`config.mk`:
```
export PLATFORM = asap7
export DESIGN_NAME = rr_onehot_arbiter
export DESIGN_NICKNAME = d
export VERILOG_FILES = /design/src/rtl/rr_onehot_arbiter.sv
export SDC_FILE = /design/constraint.sdc
export NUM_CORES = 1
export LEC_CHECK = 0
export BUFFER_PORTS_ARGS = -buffer_cell BUFx2_ASAP7_75t_R
export CORE_ASPECT_RATIO = 0.75
export CORE_MARGIN = 1.5
export CORE_UTILIZATION = 45
export CORNER = BC
export CTS_CLUSTER_DIAMETER = 20
export CTS_CLUSTER_SIZE = 10
export DETAILED_ROUTE_END_ITERATION = 6
export PLACE_DENSITY = 0.68
export SLEW_MARGIN = 20
export SYNTH_ARGS = -nofsm -noshare
export SYNTH_HDL_FRONTEND = slang
export SYNTH_SLANG_ARGS = --single-unit
```
`constraint.sdc`:
```
# times in ps, capacitances in fF
create_clock -name clk -period 210 [get_ports clk]
set_input_delay 10.5 -clock clk [delete_from_list [all_inputs] [get_ports clk]]
set_output_delay 10.5 -clock clk [all_outputs]
set_load 2 [all_outputs]
```
`src/rtl/rr_onehot_arbiter.sv`:
```
// Four-requester round-robin arbiter with a registered one-hot grant,
// completion-or-watchdog release, and a mandatory idle cycle between grants.
module rr_onehot_arbiter #(
   parameter int N       = 4,
   parameter int TIMEOUT = 15,
   parameter int CW      = 8
) (
   input  logic         clk,
   input  logic         rst,
   input  logic [N-1:0] req,
   input  logic         done,
   output logic [N-1:0] grant,
   output logic         grant_valid,
   output logic         timeout,
   output logic         busy
);

   typedef enum logic {
      IDLE,
      OWN
   } state_e;

   state_e         state_q;
   logic [N-1:0]   grant_q;
   logic           timeout_q;
   logic [CW-1:0]  count_q;
   logic [1:0]     last_q;

   logic [1:0]     sel_d;
   logic           found_d;
   logic [1:0]     cand;

   // Scan upward from the slot after the last owner, so the previous owner is
   // considered last.
   always_comb begin
      sel_d   = 2'd0;
      found_d = 1'b0;
      cand    = 2'd0;
      for (int k = 1; k <= N; k++) begin
         cand = last_q + 2'(k);
         if (!found_d && req[cand]) begin
            sel_d   = cand;
            found_d = 1'b1;
         end
      end
   end

   always_ff @(posedge clk or posedge rst) begin
      if (rst) begin
         state_q   <= IDLE;
         grant_q   <= '0;
         timeout_q <= 1'b0;
         count_q   <= '0;
         last_q    <= 2'd3;
      end else begin
         timeout_q <= 1'b0;
         case (state_q)
            IDLE: begin
               if (found_d) begin
                  grant_q <= N'(1) << sel_d;
                  last_q  <= sel_d;
                  count_q <= '0;
                  state_q <= OWN;
               end
            end
            OWN: begin
               count_q <= count_q + CW'(1);
               // done takes precedence over an expiring watchdog in the same cycle
               if (done) begin
                  grant_q <= '0;
                  state_q <= IDLE;
               end else if (count_q == CW'(TIMEOUT - 1)) begin
                  grant_q   <= '0;
                  timeout_q <= 1'b1;
                  state_q   <= IDLE;
               end
            end
            default: begin
               grant_q <= '0;
               state_q <= IDLE;
            end
         endcase
      end
   end

   assign grant       = grant_q;
   assign grant_valid = |grant_q;
   assign timeout     = timeout_q;
   assign busy        = (state_q == OWN);

   a_grant_onehot0 : assert property (@(posedge clk) disable iff (rst) $onehot0(grant));
   a_valid_match   : assert property (@(posedge clk) disable iff (rst) grant_valid == |grant);
   a_busy_match    : assert property (@(posedge clk) disable iff (rst) busy == (state_q == OWN));

endmodule

```
**Yosys cells after proc, flatten, opt, wreduce, memory -nomap -nowiden**

Index checks and enable logic that the tools add are counted.

- Bits in registers: 16
- Output and inout bits: 7
- Logic and storage cells: 56

- Shifts and indexed selects: 1
- Bitwise operators: 1
- Mux-type cells: 29
- Equal/unequal tests: 3
- Magnitude comparators: 4
- Add/sub/neg operators: 4
- Reductions and logical operators: 9

Operators by type and width:

| operator | count |
|---|---|
| $pmux W8 S2 | 1 |
| $mux W1 | 14 |
| $lt A2 B3 Y1 const B | 4 |
| $mux W4 | 3 |
| $add A8 B1 Y8 const B | 1 |
| $bmux W1 S2 | 4 |
| $eq A8 B4 Y1 const B | 1 |
| $mux W2 | 4 |
| $mux W8 | 1 |
| $pmux W4 S2 | 1 |
| $add A2 B2 Y2 const B | 2 |
| $reduce_and A2 Y1 | 2 |
| $reduce_or A4 Y1 | 1 |
| $shl A1 B2 Y4 const A | 1 |
| $logic_and A1 B1 Y1 | 3 |
| $logic_not A1 Y1 | 3 |
| $ne A3 B2 Y1 const B | 1 |
| $add A2 B1 Y2 const B | 1 |
| $ne A2 B2 Y1 const B | 1 |
| $pmux W1 S2 | 1 |
| $not A1 Y1 | 1 |

**Longest topological paths before layout**

Gate-level depths: netlist of run 1.

- Depth after elaboration: 16
- Gate-level depth with buffers: 5
- Depth with buffers taken out: 4

**Worst setup path before layout of run 1**

OpenSTA, ideal clock, no wires.

- Kind: reg2reg
- Start: register state_q (netlist: busy)
- End: register count_q[6]
- Cell stages (with the launch flop): 6
- Required time: 204.7 ps
- Slack: 43.2 ps
- Setup time: 5.3 ps
- Arrival time: 161.5 ps
- Cells stage by stage: DFFASRHQNx1 > BUFx6f > OR5x1 > OR2x6 > OA211x2 > AO21x2

- Cells in the longest elaborated chain, start to end: 2
- Elaborated cells between the ends (all ways): 3

RTL lines:

| what | RTL line | RTL |
|---|---|---|
| from (decl) | 23 | `state_e state_q;` |
| from (signal assigned) | 50 | `state_q <= IDLE;` |
| from (signal assigned) | 63 | `state_q <= OWN;` |
| from (signal assigned) | 71 | `state_q <= IDLE;` |
| $not A1 Y1 | n/a |  |
| $pmux W8 S2 / $ne A2 B2 Y1 (equally long branches) | n/a |  |
| to (signal assigned) | 67 | `count_q <= count_q + CW'(1);` |
| to (decl) | 26 | `logic [CW-1:0] count_q;` |

Several ways; a longest one is shown, not always the timed one.
A chain may end at the register's enable or synchronous reset.

**Worst setup path in the final report of run 1**

Same ends and word-level chain as after synthesis.

==> flow_summary.json, run 1 <==
{
  "status": "completed",
  "crit_arrival_ps": 204,
  "power_density_nw_per_um2": 28800,
  "cpPeakStageDelay_ps": 57,
  "min_period_ps": 174,
  "fp.dieW_um": 9.28,
  "worst_ep_required_time_ps": 240,
  "maxCapViolCount": 0,
  "drt.antenna.violating_nets": 0,
  "nNetsFinal": 139,
  "r2r_slack_ps": 36,
  "worst_slack_ps": 36.2,
  "yosysTopAreaCell": "DFFASRHQNx1",
  "clk_pin_slew_ps": 19,
  "num_io_pins": 14,
  "clock-sinks": 16,
  "r2r_end": "count_q[6]",
  "worstMarginPinSlew_ps": 104,
  "yosysUniqueCellTypes": 28,
  "crit_fanout": 6,
  "r2r-start": "busy",
  "nFillCells": 146,
  "crit_type": "reg2reg",
  "cts_setup_buffers": 0,
  "critPathSlowestCell": "DFFASRHQNx1",
  "ys_ff_latch": 16,
  "start_kind": "flop",
  "clock_latency_ps": 31,
  "hp-class": "in2async",
  "netlist_instances": 98,
  "grt_first_pass_wirelength_um": 400,
  "p_switching_mw": 0.199,
  "crit_path_end": "count_q[6]",
  "syn_area_per_cell_sq_um": 0.136,
  "finClkSkew_ps": 1.87,
  "dp.cells": 158,
  "multi_input_area_sq_um": 5.95,
  "grt_pass1_vias": 930,
  "coreArea_sq_um": 27.1,
  "rows": 16,
  "drt_iter0_markers": 26,
  "dr.pass1.iters": 4,
  "h-tree-depth": 1,
  "tritoncts": "built",
  "cts_hold_buf": 1,
  "layout.cells.non_filler": 162,
  "ir_drop_v": 0.00482,
  "fin_setup_tns_ps": 0,
  "dp_hpwl_um": 197,
  "finalMaxSlewViolations": 0,
  "wl_um": 243,
  "synth_area_leaders": "DFFASRHQNx1 46%, INVx1 6.9%, AO21x1 5.3%",
  "place.gp.congestion": 0.475,
  "vias": 980,
  "io_buffers": 13,
  "seq_area_frac_synth_pct": 45.6,
  "r2r_cells": 4,
  "cts-root-buf": "BUFx2",
  "final_area_sq_um": 16.1,
  "cts_resized": 0,
  "p_sw_share_pct": 42.9,
  "synth.top_cell.area_share_pct": 45.6,
  "clockBufferDepth": 2,
  "syn_area_sq_um": 13.3,
  "p_clk_share_pct": 11.6,
  "n_antenna_cell": 0,
  "min_period_over_period_pct": 82.8,
  "grt_max_degree": 17,
  "seq_area_sq_um": 6.07,
  "drive_gt1_share_pct": 23.8,
  "area_growth_pct": 20.8,
  "setup_violations": 0,
  "hold_violations": 0,
  "rsz0062_at_grt": "false",
  "die_y_um": 7.71,
  "fmax_ghz": 5.75,
  "placed_area_sq_um": 15.8,
  "cts_buffers": 3,
  "leakagePower_nw": 6.96,
  "endpoint_kind": "flop",
  "grt_overflow_total": 0,
  "drc": 0,
  "yosys_warnings": 1,
  "worstPathCellList": "OR5x1 -> OR2x6 -> OA211x2 -> AO21x2",
  "vias_per_cell": 6.05,
  "cp-startpoint": "busy",
  "pre_cts_ws_ps": 38.7,
  "slew_headroom_pct": 67.5,
  "track_usage_pct": 4.36,
  "wl_per_cell_um": 1.50,
  "power.share.sequential_pct": 37.3,
  "die_area_sq_um": 71.5,
  "p_comb_share_pct": 51.2,
  "intPower_mw": 0.264,
  "initial_core_util_pct": 49.1
}
==> cell type report <==
cell class                 instances  share of cell area (%)
clock buffer                       3                    1.36
timing repair buffer              17                    7.99
sequential                        16                    37.7
multi-input combinational         57                    37.0
tie                               16                    4.36
tap                               32                    5.81
inverter                          21                    5.72
==> cells by family (layout without fill, tap and decap cells) <==
kind of cell | after synthesis | count (layout) | share of synthesized area [%]
other | 1 | 16 | 0.329
AOI/OAI and AO/OA | 25 | 25 | 21.4
DFF | 16 | 16 | 45.6
and+or+nand+nor | 32 | 32 | 23.4
buffers and inverters | 24 | 41 | 9.32
==> cell usage after synthesis <==
library cell   n
AO22x1         3
AO21x1         8
DFFASRHQNx1   16
OR4x1          4
OA21x2         2
AO32x1         3
BUFx6f         1
TIEHIx1        1
AND3x1         5
NAND2x1        8
OAI21x1        2
AOI211x1       1
OR3x1          1
AND5x1         1
NOR2x1         3
AOI221x1       1
BUFx3          2
INVx1         21
AOI21x1        1
AND4x1         2
OR5x1          1
AO21x2         2
OA211x2        1
AO221x1        1
OR2x2          3
AND2x2         2
OR2x6          1
NOR3x1         1
==> registers in the layout, indices dropped and copies added (netlist names) <==
name and flops:
busy 1, timeout 1, grant 4, last_q 2, count_q 8
==> power groups by stage <==
stage / sequential [mW] / combinational (mW) / clock [mW]
after global routing: 0.175 / 0.248 / 0.0576
after floorplan: 0.165 / 0.198 / 0
final: 0.173 / 0.237 / 0.0536
after CTS: 0.172 / 0.238 / 0.0541
after global placement: 0.174 / 0.234 / 0
after detailed placement: 0.175 / 0.237 / 0
==> cells in the final DEF, fill, tap and decap left out, types with 4 or more instances in the layout <==
cell	Yosys	final
INVx1	21	21
BUFx2	0	17
DFFASRHQNx1	16	16
TIEHIx1	1	16
NAND2x1	8	8
AO21x1	8	8
AND3x1	5	5
OR4x1	4	4
==> critical path, delay by kind of cell (launching register included) <==
family | cells | cell delay (ps)
flops | 1 | 57
compound gates | 2 | 40
simple gates | 2 | 74
==> how the worst min path moves through the flow <==
stage / slack [ps] / to / cells past startpoint / startpoint
2_1_floorplan: 14 / timeout / 2 / done
3_3_place_gp: 27 / timeout / 3 / done
3_5_place_dp: 27 / timeout / 3 / done
4_1_cts: 0.9 / count_q[0] / 2 / rst
5_1_grt: 2 / count_q[0] / 2 / rst
6_report: 0.1 / count_q[0] / 2 / rst
==> routing by layer <==
metal | track usage [%] | up-vias | wire (um)
M1 | - | 382 | -
M2 | 9.05 | 532 | 95
M3 | 8.97 | 58 | 113
M4 | 2.08 | 8 | 26
M5 | 1.03 | 0 | 9
M6 | 0 | 0 | 0
M7 | 0 | - | 0
==> through the flow <==
stage               util, %  power, mW  hold slack [ps]
floorplan                 -      0.363             13.9
finish                 59.4      0.463            0.147
global route           59.4      0.481             1.75
detailed placement     58.3      0.412             27.1
global placement       58.3      0.408             27.2
CTS                    59.4      0.465            0.861
No activity file was read; power rests on OpenSTA's default activity.
==> inputs of run 2 (changes only) <==
--- a/config.mk
+++ b/config.mk
@@ -13,7 +13,7 @@
 export CTS_CLUSTER_DIAMETER = 20
 export CTS_CLUSTER_SIZE = 10
 export DETAILED_ROUTE_END_ITERATION = 6
-export PLACE_DENSITY = 0.68
+export PLACE_DENSITY = 0.71
 export SLEW_MARGIN = 20
 export SYNTH_ARGS = -nofsm -noshare
 export SYNTH_HDL_FRONTEND = slang
==> constraint.sdc (replaced) <==
# times in ps, capacitances in fF
create_clock -name clk -period 140 [get_ports clk]
set_input_delay 7 -clock clk [delete_from_list [all_inputs] [get_ports clk]]
set_output_delay 7 -clock clk [all_outputs]
set_load 2 [all_outputs]
==> run 2 against run 1 <==
The flow now finishes with violations (setup timing). Critical path depth stayed put. Final area is 19% higher. Global-route usage is 0.58 points higher. Sequential share of layout area is 6.1 points lower. First-iteration DRC count is 7.7% lower. Sequential cell count stayed put. Critical path type unchanged. Register-to-register slack worse by 53 ps. Power is 94% higher. Clock power is 110% higher.
==> flow_summary.json, run 2 (same netlist as run 1, synthesis figures left out) <==
{
  "vias": 1066,
  "crit_fanout": 5,
  "final_cell_mix": "22 x BUFx3, 19 x INVx1, 19 x BUFx2",
  "drive_gt1_share_pct": 39.6,
  "drt_iter0_markers": 24,
  "grt_max_degree": 10,
  "crit_type": "reg2reg",
  "clk_pin_slew_ps": 19,
  "finClkSkew_ps": 2.61,
  "top_register": "count_q",
  "worst_ep_required_time_ps": 170,
  "hp-class": "in2async",
  "clock_latency_ps": 32,
  "p_clk_share_pct": 12.7,
  "grt_pass1_vias": 1073,
  "place.gp.congestion": 0.477,
  "maxCapViolCount": 0,
  "clock-sinks": 16,
  "worst_slack_ps": -17.0,
  "rsz0062_at_grt": "true",
  "p_sw_share_pct": 37.8,
  "routed-wl-m3_um": 137,
  "p_switching_mw": 0.340,
  "dp_hpwl_um": 212,
  "dr_wl_m4_um": 15,
  "violations": "setup timing",
  "wl_m2_um": 115,
  "nFillCells": 136,
  "hold_violations": 0,
  "h-tree-depth": 1,
  "clockBufferDepth": 2,
  "total_power_mw": 0.898,
  "coreArea_sq_um": 27.1,
  "leakagePower_nw": 10.5,
  "setup_violations": 10,
  "die_area_sq_um": 71.5,
  "dr.pass1.iters": 2,
  "track_usage_pct": 4.93,
  "ir_drop_v": 0.00951,
  "fp.dieW_um": 9.28,
  "die_y_um": 7.71,
  "rows": 16,
  "wl_per_cell_um": 1.46,
  "pre_cts_ws_ps": -14.4,
  "slew_headroom_pct": 83.3,
  "min_period_ps": 157,
  "power.share.sequential_pct": 27.1,
  "cts-root-buf": "BUFx2",
  "vias_per_cell": 5.58,
  "intPower_mw": 0.558,
  "largest_register_ff_count": 8,
  "endpoint_kind": "flop",
  "postLayoutCoreUtil_pct": 70.8,
  "fmax_ghz": 6.37,
  "cts_buffers": 3,
  "initial_core_util_pct": 49.1,
  "worstMarginPinSlew_ps": 53.6,
  "status": "complete, but fails checks",
  "start_kind": "flop",
  "wl_um": 278,
  "finalMaxSlewViolations": 0,
  "nNetsFinal": 167,
  "power_density_nw_per_um2": 46900,
  "p_comb_share_pct": 60.2,
  "drt.antenna.violating_nets": 0,
  "io_buffers": 13,
  "grt_first_pass_wirelength_um": 463,
  "grt_overflow_total": 0,
  "drc": 0,
  "n_antenna_cell": 0,
  "final_common_cell": "BUFx3",
  "min_period_over_period_pct": 112,
  "tritoncts": "built",
  "num_io_pins": 14,
  "area_growth_pct": 44.1,
  "crit_arrival_ps": 187
}
## run 2: layout make-up
cell class,count,area [sq um],share of cell area [%]
clock buffer,4,0.394,2.05
inverter,21,0.948,4.95
multi-input combinational,57,6.01,31.4
sequential,16,6.07,31.7
tap,32,0.933,4.87
tie,16,0.700,3.65
timing repair buffer,45,4.11,21.5
## run 2: path summary, 6_finish.rpt
kind,cells past startpoint,start,end,slack (ps)
min in group clk,4,req[0],grant[2],10
worst min register to register,2,grant[0],grant[0],50
max in group asynchronous,5,rst,count_q[7],90
worst max-delay path,4,count_q[3],count_q[6],-17
worst min-delay path,4,rst,count_q[2],8
worst max register to register,4,count_q[3],count_q[6],-17
## run 2: timing repair
| action | 4_1_cts | 5_1_grt |
|---|---|---|
| hold endpoints to repair | 8 | 0 |
| setup buffers | 6 | 5 |
| gates resized for setup | 8 | 8 |
| hold buffers | 4 | 0 |
| pin swaps | 12 | 7 |
| setup endpoints to repair | 13 | 14 |
## run 2: critical path: stages, from the launching register on
cell	delay (ps)
DFFASRHQNx1	44
OR5x1	46
OR2x6	25
OA211x2	22
AO21x2	18
## run 2: power by group through the flow
stage / clock network [mW] / logic (mW) / registers (mW)
floorplan: 0 / 0.297 / 0.248
global placement: 0 / 0.416 / 0.246
detailed placement: 0 / 0.418 / 0.247
CTS: 0.115 / 0.484 / 0.244
global route: 0.120 / 0.563 / 0.247
finish: 0.114 / 0.540 / 0.244
## run 2: stage by stage
step           hold WS, ps  cell area (sq um)  instances  setup TNS (ps)
3_3_place_gp          17.8               17.1        173           -56.1
3_5_place_dp          18.0               17.1        173           -63.8
2_1_floorplan         10.4               14.0        113           -98.5
6_report              8.30               19.2        191           -74.0
4_1_cts               7.82               18.4        186           -71.7
5_1_grt               8.92               19.2        191            -113
## run 2: routing by layer
layer	share of wire, %	GRT usage [%]
M7	0	0
M6	0	0
M4	5.4	2.02
M3	49	9.82
M5	3.2	1.15
M2	41	10.9
